==> config.mk <==
export PLATFORM = ihp-sg13g2
export DESIGN_NAME = ledwalker_wb
export DESIGN_NICKNAME = d
export VERILOG_FILES = /design/src/rtl/ledwalk_pkg.sv /design/src/rtl/walk_step_div.sv /design/src/rtl/ledwalker_wb.sv
export SDC_FILE = /design/constraint.sdc
export NUM_CORES = 1
export LEC_CHECK = 0
export ABC_CLOCK_PERIOD_IN_PS = 3200
export BUFFER_PORTS_ARGS = -buffer_cell sg13g2_buf_2
export CAP_MARGIN = 10
export CORE_ASPECT_RATIO = 0.9
export CORE_UTILIZATION = 45
export CTS_BUF_LIST = sg13g2_buf_8 sg13g2_buf_16
export CTS_CLUSTER_SIZE = 6
export DETAILED_ROUTE_END_ITERATION = 7
export GPL_TIMING_DRIVEN = 1
export HOLD_SLACK_MARGIN = 0.1
export PLACE_DENSITY_LB_ADDON = 0.12
export SYNTH_ARGS = -nofsm -noshare
export SYNTH_HDL_FRONTEND = slang
export SYNTH_HIERARCHICAL = 1
export SYNTH_SLANG_ARGS = --single-unit
==> constraint.sdc <==
create_clock -name i_clk -period 3.2 [get_ports i_clk]
set_input_delay 0.64 -clock i_clk [delete_from_list [all_inputs] [get_ports i_clk]]
set_output_delay 0.64 -clock i_clk [all_outputs]
set_load 0.02 [all_outputs]
==> src/rtl/ledwalk_pkg.sv <==
// Shared definitions for the Wishbone LED walker: register map, CTRL/STATUS
// bit positions, mode encoding, walk FSM state codes and the shadow config.
package ledwalk_pkg;

  // Register select on the single address line
  localparam logic ADDR_CTRL = 1'b0;
  localparam logic ADDR_DIV  = 1'b1;

  // CTRL write bit positions
  localparam int CTRL_START   = 0;
  localparam int CTRL_MODE    = 1;
  localparam int CTRL_DONE    = 2;
  localparam int CTRL_OVR     = 3;
  localparam int CTRL_REP_LSB = 4;

  // STATUS read bit positions
  localparam int STAT_BUSY    = 0;
  localparam int STAT_MODE    = 1;
  localparam int STAT_DONE    = 2;
  localparam int STAT_OVR     = 3;
  localparam int STAT_REP_LSB = 4;
  localparam int STAT_POS_LSB = 8;
  localparam int STAT_POS_W   = 8;

  // Width of the repeat field (pass count minus one)
  localparam int REP_W = 4;

  // Walk mode encoding
  localparam logic MODE_BOUNCE = 1'b0;
  localparam logic MODE_ONEWAY = 1'b1;

  // Walk FSM state codes
  localparam logic [1:0] ST_IDLE = 2'd0;
  localparam logic [1:0] ST_UP   = 2'd1;
  localparam logic [1:0] ST_DOWN = 2'd2;

  // Walk configuration as captured from a CTRL write
  typedef struct packed {
    logic             mode;
    logic [REP_W-1:0] reps;
  } walk_cfg_t;

endpackage

==> src/rtl/walk_step_div.sv <==
// Step-rate divider for the LED walker: while running, counts clocks and
// raises a step pulse once the count reaches the live divider value. The
// count restarts at every step, so each step lasts div+1 clocks, and a
// lowered divider ends the current step as soon as the compare sees it.
module walk_step_div #(
  parameter int DIV_W = 24
) (
  input  logic             clk,
  input  logic             rst_n,
  input  logic             run,
  input  logic [DIV_W-1:0] div,
  output logic             step
);

  logic [DIV_W-1:0] count_reg;

  // Compare against the live divider so a mid-step write takes effect at once
  assign step = run && (count_reg >= div);

  // Count clocks within the current step; idle or step end restarts at zero
  always_ff @(posedge clk or negedge rst_n) begin
    if (!rst_n) begin
      count_reg <= '0;
    end else if (!run || step) begin
      count_reg <= '0;
    end else begin
      count_reg <= count_reg + DIV_W'(1);
    end
  end

endmodule

==> src/rtl/ledwalker_wb.sv <==
// Wishbone-pipelined LED walker. Sweeps one lit LED across NLEDS outputs in
// bounce or one-way mode, REPEAT+1 passes back to back, at a programmable
// step rate. Starts come from a CTRL write or a synchronised push-button.
module ledwalker_wb
  import ledwalk_pkg::*;
#(
  parameter int          NLEDS       = 8,
  parameter int          DIV_W       = 24,
  parameter int unsigned DEFAULT_DIV = 5_000_000
) (
  input  logic             i_clk,
  input  logic             i_reset_n,
  input  logic             i_btn,
  input  logic             i_wb_cyc,
  input  logic             i_wb_stb,
  input  logic             i_wb_we,
  input  logic             i_wb_addr,
  input  logic [31:0]      i_wb_data,
  output logic             o_wb_stall,
  output logic             o_wb_ack,
  output logic [31:0]      o_wb_data,
  output logic [NLEDS-1:0] o_led,
  output logic             o_int
);

  localparam int POS_W = (NLEDS > 1) ? $clog2(NLEDS) : 1;
  localparam logic [POS_W-1:0] POS_LAST = POS_W'(NLEDS - 1);

  // ---------------------------------------------------------------------
  // Registered state
  // ---------------------------------------------------------------------
  logic [1:0]       state_reg;
  logic [POS_W-1:0] pos_reg;
  logic [REP_W-1:0] rep_reg;
  logic             mode_reg;
  walk_cfg_t        cfg_reg;
  logic [DIV_W-1:0] div_reg;
  logic             done_reg;
  logic             overrun_reg;
  logic             int_reg;
  logic [NLEDS-1:0] led_reg;
  logic             ack_reg;
  logic [31:0]      rdata_reg;
  logic [2:0]       btn_sync_reg;

  // ---------------------------------------------------------------------
  // Next-state / decode signals
  // ---------------------------------------------------------------------
  logic [1:0]       state_next;
  logic [POS_W-1:0] pos_next;
  logic [REP_W-1:0] rep_next;
  logic             mode_next;
  logic             finish;
  logic [NLEDS-1:0] led_next;

  logic             req;
  logic             wr_ctrl;
  logic             wr_div;
  logic             busy;
  logic             btn_rise;
  logic             bus_start;
  logic             btn_start;
  logic             start_req;
  logic             start_ok;
  logic             overrun_set;
  logic             step;
  walk_cfg_t        bus_cfg;
  walk_cfg_t        start_cfg;
  logic [31:0]      status_word;
  logic [31:0]      div_word;
  logic             unused_ok;

  // Data bits above the CTRL field and the divider width carry no meaning
  assign unused_ok = &{1'b0, i_wb_data};

  // ---------------------------------------------------------------------
  // Bus decode and start arbitration
  // ---------------------------------------------------------------------
  assign req       = i_wb_stb && i_wb_cyc;
  assign wr_ctrl   = req && i_wb_we && (i_wb_addr == ADDR_CTRL);
  assign wr_div    = req && i_wb_we && (i_wb_addr == ADDR_DIV);
  assign busy      = (state_reg != ST_IDLE);

  assign bus_cfg.mode = i_wb_data[CTRL_MODE];
  assign bus_cfg.reps = i_wb_data[CTRL_REP_LSB +: REP_W];

  // The bus wins a same-cycle tie; the button event is simply dropped
  assign bus_start   = wr_ctrl && i_wb_data[CTRL_START];
  assign btn_start   = btn_rise && !bus_start;
  assign start_req   = bus_start || btn_start;
  assign start_ok    = start_req && !busy;
  assign overrun_set = start_req && busy;

  // A bus start uses the config in the same write; a button start the shadow
  assign start_cfg = bus_start ? bus_cfg : cfg_reg;

  assign o_wb_stall = 1'b0;
  assign o_wb_ack   = ack_reg;
  assign o_wb_data  = rdata_reg;
  assign o_led      = led_reg;
  assign o_int      = int_reg;

  // ---------------------------------------------------------------------
  // Button synchroniser: two flops for metastability, a third for edges
  // ---------------------------------------------------------------------
  assign btn_rise = btn_sync_reg[1] && !btn_sync_reg[2];

  // Shift the raw button through the synchroniser chain
  always_ff @(posedge i_clk or negedge i_reset_n) begin
    if (!i_reset_n) begin
      btn_sync_reg <= '0;
    end else begin
      btn_sync_reg <= {btn_sync_reg[1:0], i_btn};
    end
  end

  // ---------------------------------------------------------------------
  // Step divider
  // ---------------------------------------------------------------------
  walk_step_div #(
    .DIV_W (DIV_W)
  ) u_step_div (
    .clk   (i_clk),
    .rst_n (i_reset_n),
    .run   (busy),
    .div   (div_reg),
    .step  (step)
  );

  // ---------------------------------------------------------------------
  // Position / direction / repeat FSM
  // ---------------------------------------------------------------------
  // Decide the next walk position; a pass end either reloads LED0 for the
  // next pass with no idle gap or finishes the walk
  always_comb begin
    state_next = state_reg;
    pos_next   = pos_reg;
    rep_next   = rep_reg;
    mode_next  = mode_reg;
    finish     = 1'b0;
    if (start_ok) begin
      state_next = ST_UP;
      pos_next   = '0;
      rep_next   = start_cfg.reps;
      mode_next  = start_cfg.mode;
    end else if (step) begin
      case (state_reg)
        ST_UP: begin
          if (pos_reg != POS_LAST) begin
            pos_next = pos_reg + POS_W'(1);
          end else if (mode_reg == MODE_ONEWAY) begin
            if (rep_reg == '0) begin
              finish = 1'b1;
            end else begin
              rep_next = rep_reg - REP_W'(1);
              pos_next = '0;
            end
          end else begin
            state_next = ST_DOWN;
            pos_next   = pos_reg - POS_W'(1);
          end
        end
        ST_DOWN: begin
          if (pos_reg != '0) begin
            pos_next = pos_reg - POS_W'(1);
          end else if (rep_reg == '0) begin
            finish = 1'b1;
          end else begin
            // LED0 stays lit for one more step as the next pass begins
            rep_next   = rep_reg - REP_W'(1);
            state_next = ST_UP;
          end
        end
        default: begin
          state_next = ST_IDLE;
        end
      endcase
      if (finish) begin
        state_next = ST_IDLE;
        pos_next   = '0;
      end
    end
  end

  // Register the walk FSM
  always_ff @(posedge i_clk or negedge i_reset_n) begin
    if (!i_reset_n) begin
      state_reg <= ST_IDLE;
      pos_reg   <= '0;
      rep_reg   <= '0;
      mode_reg  <= MODE_BOUNCE;
    end else begin
      state_reg <= state_next;
      pos_reg   <= pos_next;
      rep_reg   <= rep_next;
      mode_reg  <= mode_next;
    end
  end

  // One-hot decode of the upcoming position, registered so it lines up
  // with busy and the position field
  for (genvar gi = 0; gi < NLEDS; gi++) begin : g_led
    assign led_next[gi] = (state_next != ST_IDLE) && (pos_next == POS_W'(gi));
  end

  // Drive the LEDs and the completion pulse from registers
  always_ff @(posedge i_clk or negedge i_reset_n) begin
    if (!i_reset_n) begin
      led_reg <= '0;
      int_reg <= 1'b0;
    end else begin
      led_reg <= led_next;
      int_reg <= finish;
    end
  end

  // ---------------------------------------------------------------------
  // Configuration registers
  // ---------------------------------------------------------------------
  // Every CTRL write refreshes the shadow config; DIV keeps its low bits
  always_ff @(posedge i_clk or negedge i_reset_n) begin
    if (!i_reset_n) begin
      cfg_reg.mode <= MODE_BOUNCE;
      cfg_reg.reps <= '0;
      div_reg      <= DIV_W'(DEFAULT_DIV);
    end else begin
      if (wr_ctrl) begin
        cfg_reg <= bus_cfg;
      end
      if (wr_div) begin
        div_reg <= i_wb_data[DIV_W-1:0];
      end
    end
  end

  // Sticky flags: a hardware set beats a same-cycle write-one-to-clear
  always_ff @(posedge i_clk or negedge i_reset_n) begin
    if (!i_reset_n) begin
      done_reg    <= 1'b0;
      overrun_reg <= 1'b0;
    end else begin
      if (finish) begin
        done_reg <= 1'b1;
      end else if (wr_ctrl && i_wb_data[CTRL_DONE]) begin
        done_reg <= 1'b0;
      end
      if (overrun_set) begin
        overrun_reg <= 1'b1;
      end else if (wr_ctrl && i_wb_data[CTRL_OVR]) begin
        overrun_reg <= 1'b0;
      end
    end
  end

  // ---------------------------------------------------------------------
  // Read-back
  // ---------------------------------------------------------------------
  // Assemble STATUS; mode shows the running walk while busy, else the shadow
  always_comb begin
    status_word = '0;
    status_word[STAT_BUSY] = busy;
    status_word[STAT_MODE] = busy ? mode_reg : cfg_reg.mode;
    status_word[STAT_DONE] = done_reg;
    status_word[STAT_OVR]  = overrun_reg;
    status_word[STAT_REP_LSB +: REP_W]      = rep_reg;
    status_word[STAT_POS_LSB +: STAT_POS_W] = STAT_POS_W'(pos_reg);
  end

  assign div_word = 32'(div_reg);

  // Acknowledge every request one cycle later with data sampled at accept
  always_ff @(posedge i_clk or negedge i_reset_n) begin
    if (!i_reset_n) begin
      ack_reg   <= 1'b0;
      rdata_reg <= '0;
    end else begin
      ack_reg <= req;
      if (req) begin
        rdata_reg <= (i_wb_addr == ADDR_DIV) ? div_word : status_word;
      end else begin
        rdata_reg <= '0;
      end
    end
  end

endmodule

# Yosys cells after proc, flatten, opt, wreduce, memory -nomap -nowiden
# Index checks and enable logic that the tools add are counted.
totals:
  out_inout_bits: 43
  wordCells: 110
  input_bits: 39
  regBits: 110
op_classes:
  mux: 41
  order_cmp: 1
  n_eq_ne: 13
  add_sub_neg: 4
  reduce_logical: 35
  bitwise: 1
ops:
  columns: ["operator", "count"]
  rows:
  - ["$mux W24", 3]
  - ["$add A24 B1 Y24 const B", 1]
  - ["$ge A24 B24 Y1", 1]
  - ["$mux W4", 6]
  - ["$mux W3", 7]
  - ["$logic_and A1 B1 Y1", 20]
  - ["$mux W2", 7]
  - ["$mux W1", 13]
  - ["$eq A3 B3 Y1 const B", 4]
  - ["$ne A3 B3 Y1 const B", 4]
  - ["$reduce_bool A2 Y1", 5]
  - ["$pmux W4 S2", 1]
  - ["$eq A3 B2 Y1 const B", 2]
  - ["$pmux W3 S2", 1]
  - ["$reduce_bool A3 Y1", 2]
  - ["$mux W5", 1]
  - ["$reduce_and A5 Y1", 1]
  - ["$logic_not A4 Y1", 1]
  - ["$pmux W2 S2", 1]
  - ["$sub A4 B1 Y4 const B", 1]
  - ["$add A3 B1 Y3 const B", 1]
  - ["$eq A3 B1 Y1 const B", 1]
  - ["$logic_not A1 Y1", 3]
  - ["$logic_not A3 Y1", 1]
  - ["other kinds (6)", 7]

# Logic depth before layout (Yosys ltp)
# Gate-level depths: netlist (run 1).
logic_depth:
  depth_word: 14
  depth_mapped: 15
  mapped_depth_nobuf: 13

# Modules after synthesis
# Netlist (run 1), hierarchy kept.
modules_own_cells:
  columns: ["module", "area_per_inst_um2", "instances", "cells_per_inst", "seq_area_each_um2"]
  rows:
  - ["ledwalker_wb", 6185.1, 1, 319, 3821.1]
  - ["walk_step_div", 2962.9, 1, 198, 1175.7]

# Worst setup path before layout (run 1)
# No wires, ideal clock.
synth_path:
  path_type: "flip-flop to flip-flop"
  startpoint: "reg div_reg[23]"
  endpoint: "reg rep_reg[3]"
  path_slack_ps: 1261
  arrival_ps: 1821
  setup_time_ps: 119
  stages_incl_launch_ff: 15
  t_required_ps: 3081
  n_path_buf: 2
  synth_period_minus_slack_ps: 1939
  path_cell_list: "dfrbpq_1 xor2_1 nor4_1 nand4_1 a221oi_1 buf_1 nor2b_1 a21oi_1 buf_2 inv_1 or4_1 nor3_1 and2_1 o21ai_1 a21o_1"
synth_between:
  elab_chain_cells: 4
synth_lines:
  columns: ["element", "line_no", "text"]
  rows:
  - ["from (decl)", "ledwalker_wb.sv:37", "logic [DIV_W-1:0] div_reg;"]
  - ["from (signal assigned)", "ledwalker_wb.sv:225", "div_reg <= DIV_W'(DEFAULT_DIV);"]
  - ["from (signal assigned)", "ledwalker_wb.sv:231", "div_reg <= i_wb_data[DIV_W-1:0];"]
  - ["$ge A24 B24 Y1", "walk_step_div.sv:18", "assign step = run && (count_reg >= div);"]
  - ["$logic_and A1 B1 Y1", "walk_step_div.sv:18", null]
  - ["net step", "ledwalker_wb.sv:66", "logic step;"]
  - ["$reduce_bool A2 Y1 (no line)", null, null]
  - ["$reduce_and A5 Y1 (no line)", null, null]
  - ["to (signal assigned)", "ledwalker_wb.sv:195", "rep_reg <= rep_next;"]
  - ["to (decl)", "ledwalker_wb.sv:34", "logic [REP_W-1:0] rep_reg;"]
# The timed path passes the listed nets, and every way through them passes these cells.
# A chain may end at the register's enable or synchronous reset.

# Worst setup path after layout (run 1)
layout_path:
  startpoint: "reg div_reg[23]"
  endpoint: "reg led_reg[0] (netlist: o_led[0])"
layout_between:
  elab_chain_cells: 6
  elab_cells_between_ends: 9
  classes_between: "order compare: 1; mux: 4; reduce/logical: 4"
layout_lines:
  columns: ["element", "line_no", "text"]
  rows:
  - ["$ge A24 B24 Y1 (*)", "walk_step_div.sv:18", null]
  - ["$logic_and A1 B1 Y1 (*)", "walk_step_div.sv:18", null]
  - ["net step", "ledwalker_wb.sv:66", null]
  - ["$mux W3 / $mux W2 (equally long branches)", "ledwalker_wb.sv:146", "end else if (step) begin"]
  - ["$mux W3 / $mux W2 (equally long branches)", "ledwalker_wb.sv:141", "if (start_ok) begin"]
  - ["$logic_not A3 Y1 / $reduce_bool A2 Y1 (equally long branches)", "ledwalker_wb.sv:203", "assign led_next[gi] = (state_next != ST_IDLE) && (pos_next == POS_W'(gi));"]
  - ["$logic_and A1 B1 Y1 (*)", "ledwalker_wb.sv:203", null]
  - ["net led_next[0]", "ledwalker_wb.sv:54", "logic [NLEDS-1:0] led_next;"]
  - ["to (signal assigned)", "ledwalker_wb.sv:212", "led_reg <= led_next;"]
  - ["to (decl)", "ledwalker_wb.sv:41", "logic [NLEDS-1:0] led_reg;"]
# Mark *: on every way through the listed nets, which the timed path passes. The rest lies on a longest branch.

==> metrics.cfg, run 1 <==
[synth]
synth.avg_cell_area_um2=17.69
yosys.cell_types.count=35
ys_seq_elements=102
yosysSeqAreaShare_pct=54.62
synth-compound-area-share_pct=7.714
ys_warn_count=4
syn-cell-area_mm2=0.009148
synthMuxAreaShare_pct=5.553
postSynthCellCount=517
synth_comb_area_leader=simple AND/OR/NAND/NOR gates
synth_xor_area_share_pct=4.125
synthSimpleGateAreaFrac_pct=22.51

[placement]
dpl.hpwl_um=12780
dp_slack_ps=752.4
gp_congestion=0.4993
placed_area_mm2=0.009791
place.port_buffers=64

[sta]
maxSlewHeadroom_pct=73.98
final.period_utilization_pct=76.19
setup_tns_ps=0
worst_slack_ps=762.0
post-route-min-period_ps=2438
worstMarginPinSlew_ps=652.3
slew_viol_final=0
setup_viol=0
hold_viol=0
drv_fanout=1
rsz0062_at_grt=false
clock_skew_ps=3.521
max_clock_freq_ghz=0.4102

[clock_network]
cts.repair.resized=0
cts_tree=built
clock_path_buffers=2
postCtsSetupBuffers=0
htree_num_levels=4
ctsHoldBuffers=0
cts-root-buf=buf_8
clkTransAtPathRegs_ps=30
numCtsBuffers=17
clock-sinks=102
clock_latency_ps=300

[floorplanning]
coreArea_mm2=0.01981
dieArea_mm2=0.03155
taps=0
initial_core_util_pct=46.17
ios=82
rows=35
fp.dieH_um=170.3
dieWidth_um=185.3

[worst_setup_path]
path_class=flop to flop
cp.arrival_ps=2620
start_kind=flop
worstPathMaxFanout=8
worst_setup_path_end_kind=flop
cp_data_required_time_ps=3380

[power]
power_switching_mw=0.6267
peakVddDrop_uv=3694
seqPwrFrac_pct=57.9
power_frac_comb_pct=9.3
p_int_mw=2.838
switching_share_pct=18.09
power_leakage_nw=642.4
power.density_mw_per_mm2=327.1
p_clk_share_pct=32.8

[routing]
first_pass_iters=4
drt-wirelength-per-cell_um=26.34
drtIter0Drc=179
vias=3917
avgViaCountPerCell=6.257
final_antenna_net_count=0
drt-total-wl_um=16490
drc=0

[status]
violations=max-fanout violations
status=finished with violations

[global_routing]
grt_pass1_wl_um=26690
grt_max_degree=17
grt_usage_pct=7.408
grt_pass1_vias=4174
grt_antenna_before_repair=0
grt-ovfl-total=0

[layout]
syn_to_final_growth_pct=15.81
post-route-util_pct=53.47
finish.instance_area_mm2=0.01059
n_antenna_cell=0
num-nets-final=657
drive_above_1_share_pct=14.54

[run]
drv_cap=0

[worst_hold_path]
hold_path_class=flop to flop

==> through the flow <==
stage	cells	total power [mW]	hold WS [ps]
after global placement	599	2.336	185.5
after global routing	626	3.594	195.2
after CTS	626	3.492	192.4
final	626	3.465	192.4
after floorplan	525	2.228	183.6
after detailed placement	599	2.346	184.2
==> layer usage <==
layer	up-vias	track usage [%]	wire length [um]
Metal4	0	0	185
Metal3	43	12.59	8078
Metal2	1822	17.50	8224
Metal5	-	0	0
Metal1	2052	-	-
==> synth_stat cells <==
cell | n | area share, %
nand2b_1 | 28 | 2.8
nand2_1 | 36 | 2.9
nor4_2 | 3 | 0.71
o21ai_1 | 35 | 3.5
a221oi_1 | 5 | 0.79
a21oi_1 | 23 | 2.3
buf_2 | 4 | 0.40
nand3_1 | 11 | 1.1
nor2b_1 | 22 | 2.2
nor2_2 | 2 | 0.24
and3_1 | 2 | 0.28
inv_1 | 34 | 2.0
xor2_1 | 8 | 1.3
nand3b_1 | 4 | 0.56
xnor2_1 | 18 | 2.9
or3_1 | 1 | 0.14
a21o_1 | 5 | 0.69
nand4_1 | 9 | 1.1
and2_1 | 17 | 1.7
or3_2 | 1 | 0.16
nor3_1 | 8 | 0.79
nor2b_2 | 1 | 0.14
and4_1 | 2 | 0.32
mux2_1 | 28 | 5.6
tielo | 1 | 0.079
buf_4 | 4 | 0.63
buf_8 | 2 | 0.52
a22oi_1 | 4 | 0.47
or4_1 | 3 | 0.48
or2_1 | 3 | 0.30
buf_1 | 23 | 1.8
nor2_1 | 34 | 2.7
nor4_1 | 31 | 3.7
nand2_2 | 3 | 0.36
dfrbpq_1 | 102 | 55
==> power by group through the flow <==
| stage | registers [mW] | clock network, mW | logic [mW] |
|---|---|---|---|
| after CTS | 2.01 | 1.16 | 0.325 |
| after global placement | 2.02 | 0 | 0.316 |
| after floorplan | 2.00 | 0 | 0.225 |
| final | 2.01 | 1.14 | 0.323 |
| after detailed placement | 2.02 | 0 | 0.321 |
| after global routing | 2.03 | 1.21 | 0.362 |
==> critical path, cell delays in order (launching register included) <==
cell	delay (ps)
dfrbpq_1	210
xor2_1	120
nor4_1	260
nand4_1	190
a221oi_1	130
buf_1	170
nor2b_1	70
a21oi_1	180
buf_1	200
nand2_1	70
a21oi_1	250
a21oi_1	90
o21ai_1	70
buf_1	180
a21o_1	130
==> cell usage in the layout (no fill, tap or decap), types with 4 or more instances in the layout <==
master / count
and2_1: 17
nand4_1: 9
nand2_1: 36
a221oi_1: 5
nor4_1: 31
dfrbpq_1: 102
tielo: 9
buf_1: 43
a21o_1: 5
a21oi_1: 23
a22oi_1: 4
mux2_1: 28
nand3_1: 11
nand2b_1: 28
nand3b_1: 4
inv_1: 44
nor3_1: 8
buf_2: 64
nor2b_1: 22
buf_16: 16
xor2_1: 8
o21ai_1: 35
nor2_1: 34
xnor2_1: 18
==> final cells by class <==
class                      count  area (um^2)
tie                            9        65.32
clock inverter                10        54.43
timing repair buffer         107        892.7
multi-input combinational    347         3651
sequential                   102         4997
clock buffer                  17        749.3
fill                        1082         9219
inverter                      34        185.1
==> logic make-up after synthesis <==
group	after synthesis
and+or+nand+nor	221
other	1
DFF	102
xor gates and xnor gates	26
buffers and inverters	67
muxes	28
AOI/OAI and AO/OA	72
==> worst paths after layout <==
kind / depth (start not counted) / slack (ps) / start / endpoint
max in group asynchronous: 4 / 1860 / i_reset_n / o_wb_data[13]
min: 0 / 190 / btn_sync_reg[0] / btn_sync_reg[1]
min reg2reg: 0 / 190 / btn_sync_reg[0] / btn_sync_reg[1]
max reg2reg: 14 / 760 / div_reg[23] / o_led[0]
min in group asynchronous: 1 / 600 / i_reset_n / o_wb_data[11]
max: 14 / 760 / div_reg[23] / o_led[0]
(Power assumes the default switching activity.)
==> inputs of run 2 (changes only) <==
- ABC_AREA: default -> 1
- ABC_CLOCK_PERIOD_IN_PS: 3200 -> 2200
- clock period: 3.2 -> 2.2 ns (I/O delays scaled with it)
==> metrics.cfg, run 2 <==
[status]
status=finished with violations
violations=max-fanout violations

[global_routing]
metal2_usage_pct=16.16  ; -1.3 points
top_usage_layer=Metal2
grt_use_metal3_pct=12.66  ; +0.072 points
metal4_usage_pct=0  ; unchanged
grt_max_degree=17  ; unchanged
grt_pass1_vias=4131  ; -1.0%
grt_usage_pct=7.128  ; -0.28 points
grt_antenna_before_repair=0  ; unchanged
grt_pass1_wl_um=25190  ; -5.6%
grt-ovfl-total=0  ; unchanged

[clock_network]
cts_tree=built
ctsHoldBuffers=0  ; unchanged
clock_path_buffers=2  ; unchanged
clock-sinks=102  ; unchanged
clkTransAtPathRegs_ps=30  ; about the same
htree_num_levels=4  ; unchanged
numCtsBuffers=17  ; unchanged
cts-root-buf=buf_8
clock_latency_ps=300  ; about the same

[synth]
yosysTopAreaCell=dfrbpq_1
yosysTopAreaCellShare_pct=56.67  ; +2.0 points
synthTopCellsByArea=dfrbpq_1 57%, nand2_1 8.2%, nor2_1 5.4%
yosys.cell_count.top_type=dfrbpq_1
ys_seq_elements=102  ; unchanged
synth_common_cells=102 x dfrbpq_1, 100 x nand2_1, 83 x inv_1
synth-main-ff-cell=dfrbpq_1
yosys.cell_types.count=29  ; -17%
synth.avg_cell_area_um2=15.66  ; -11%
ys_warn_count=4  ; unchanged
syn-cell-area_mm2=0.008818  ; -3.6%
postSynthCellCount=563  ; +8.9%
yosysSeqAreaShare_pct=56.67  ; +2.0 points

[floorplanning]
dieArea_mm2=0.03063  ; -2.9%
ios=82  ; unchanged
initial_core_util_pct=46.71  ; +0.54 points
dieWidth_um=182.6  ; -1.5%
coreArea_mm2=0.01888  ; -4.7%
fp.dieH_um=167.8  ; -1.4%
taps=0  ; unchanged
rows=34  ; -2.9%

[power]
p_total_mw=4.704  ; +36%
power_switching_mw=0.7973  ; +27%
power_leakage_nw=584.6  ; -9.0%
power.density_mw_per_mm2=451.6  ; +38%
p_int_mw=3.907  ; +38%
seqPwrFrac_pct=58.2  ; +0.3 points
switching_share_pct=16.95  ; -1.1 points
p_clk_share_pct=35.2  ; +2.4 points
power_frac_comb_pct=6.6  ; -2.7 points
peakVddDrop_uv=10820  ; +190%

[routing]
avgViaCountPerCell=5.617  ; -10%
vias=3825  ; -2.3%
drtIter0Drc=174  ; -2.8%
drt-wirelength-per-cell_um=22.72  ; -14%
drc=0  ; unchanged
final_antenna_net_count=0  ; unchanged
drt-total-wl_um=15470  ; -6.2%
first_pass_iters=5  ; +1

[placement]
dpl.hpwl_um=11920  ; -6.7%
dp_cells=650  ; +8.5%
gp_congestion=0.5123  ; +2.6%
placed_area_mm2=0.009566  ; -2.3%
place.port_buffers=64  ; unchanged

[worst_setup_path]
cp_common_cell=nor3_2
path_class=flop to flop
cp_data_required_time_ps=2380  ; -1000 ps
path_buf_inv=0  ; -3
start_kind=flop
worstPathCellList=nand2_2, nor3_2, nand4_1, nor3_2, nand3_1, nor3_2, nand3_1, nor3_2, nand2_1, nand2_1, nand2_1, nor2_1
cp_slowest_stage_delay_ps=230  ; -30 ps
cp.arrival_ps=2160  ; -460 ps
worstPathMaxFanout=6  ; -2
worst_setup_path_end_kind=flop
critical_path.top_delay_family=simple AND/OR/NAND/NOR gates
crit_slowest_cell=dfrbpq_1

[sta]
post-route-min-period_ps=1974  ; -464.0 ps
slew_viol_final=0  ; unchanged
clock_skew_ps=15.42  ; +11.90 ps
final.period_utilization_pct=89.73  ; +14 points
setup_tns_ps=0  ; unchanged
maxSlewHeadroom_pct=86.70  ; +13 points
worstMarginPinSlew_ps=333.5  ; -318.9 ps
max_clock_freq_ghz=0.5066  ; +24%
setup_viol=0  ; unchanged
hold_viol=0  ; unchanged
drv_fanout=1  ; unchanged

[layout]
layout_common_cells=102 x dfrbpq_1, 100 x nand2_1, 92 x inv_1, 66 x nor2_1, 65 x buf_2
stdcell_count=681  ; +8.8%
finish.instance_area_mm2=0.01042  ; -1.7%
layout_commonest_cell=dfrbpq_1
n_antenna_cell=0  ; unchanged
syn_to_final_growth_pct=18.13
num-nets-final=712  ; +8.4%
drive_above_1_share_pct=15.86  ; +1.3 points

[worst_hold_path]
hold_path_class=flop to flop

[run]
drv_cap=0  ; unchanged

run 2: changes by cell type after synthesis, sizes merged, moves of 17 or more:
cell | previous run | this run
nand2 | 39 | 106
nor4 | 34 | 3
nor2 | 36 | 71
inv | 34 | 88
mux2 | 28 | 11
nand2b | 28 | 11
run 2: metrics by stage:
step	util, %	setup slack, ps	hold slack [ps]
floorplan	-	429.2	183.6
global placement	50.67	195.0	186.0
detailed placement	50.67	201.6	190.9
CTS	54.93	168.4	193.1
global route	55.18	-25.49	202.0
finish	55.18	226.0	201.5
run 2: per-layer routing:
layer	part of all wire [%]	wire length, um
Metal3	49	7644
Metal2	49	7653
Metal4	1.1	163
Metal5	0.078	12
run 2: worst register-to-register path, delay by kind of cell, from the launching register on:
family	cells	stage delay, ps
flops	1	230
simple gates	12	1620
run 2: path summary, 6_finish.rpt:
check | from | endpoint | slack (ps) | cells past startpoint
min reg2reg | btn_sync_reg[0] | btn_sync_reg[1] | 200 | 0
min in group asynchronous | i_reset_n | o_wb_data[20] | 540 | 2
max reg2reg | u_step_div/count_reg[1] | u_step_div/count_reg[21] | 230 | 12
min | btn_sync_reg[0] | btn_sync_reg[1] | 200 | 0
max in group asynchronous | i_reset_n | div_reg[5] | 1270 | 3
max | u_step_div/count_reg[1] | u_step_div/count_reg[21] | 230 | 12
run 2: cell type report:
cell class / instances / area, um^2
fill: 1061 / 8461
sequential: 102 / 4997
multi-input combinational: 350 / 3177
timing repair buffer: 105 / 880.0
clock buffer: 17 / 749.3
inverter: 88 / 493.5
tie: 9 / 65.32
clock inverter: 10 / 54.43
run 2: logic make-up (layout without fill, tap and decap cells):
group           count (synthesis)  in the layout  synth area share, %
compound gates                 88             88                9.543
xor+xnor                       14             14                2.305
other cells                     1              9              0.08231
mux                            11             11                2.263
buf+inv                       110            220                7.367
flops                         102            102                56.67
simple gates                  237            237                21.77
run 2: what timing repair did:
action,CTS,global route
setup buffers,0,4
resized for setup,0,4
hold endpoints to repair,0,0
setup endpoints to repair,0,14
run 2: power by group through the flow:
stage / clock network, mW / registers, mW / logic (mW)
2_1_floorplan: 0 / 2.75 / 0.188
3_3_place_gp: 0 / 2.76 / 0.303
3_5_place_dp: 0 / 2.76 / 0.309
4_1_cts: 1.68 / 2.74 / 0.313
5_1_grt: 1.76 / 2.75 / 0.355
6_report: 1.66 / 2.74 / 0.311
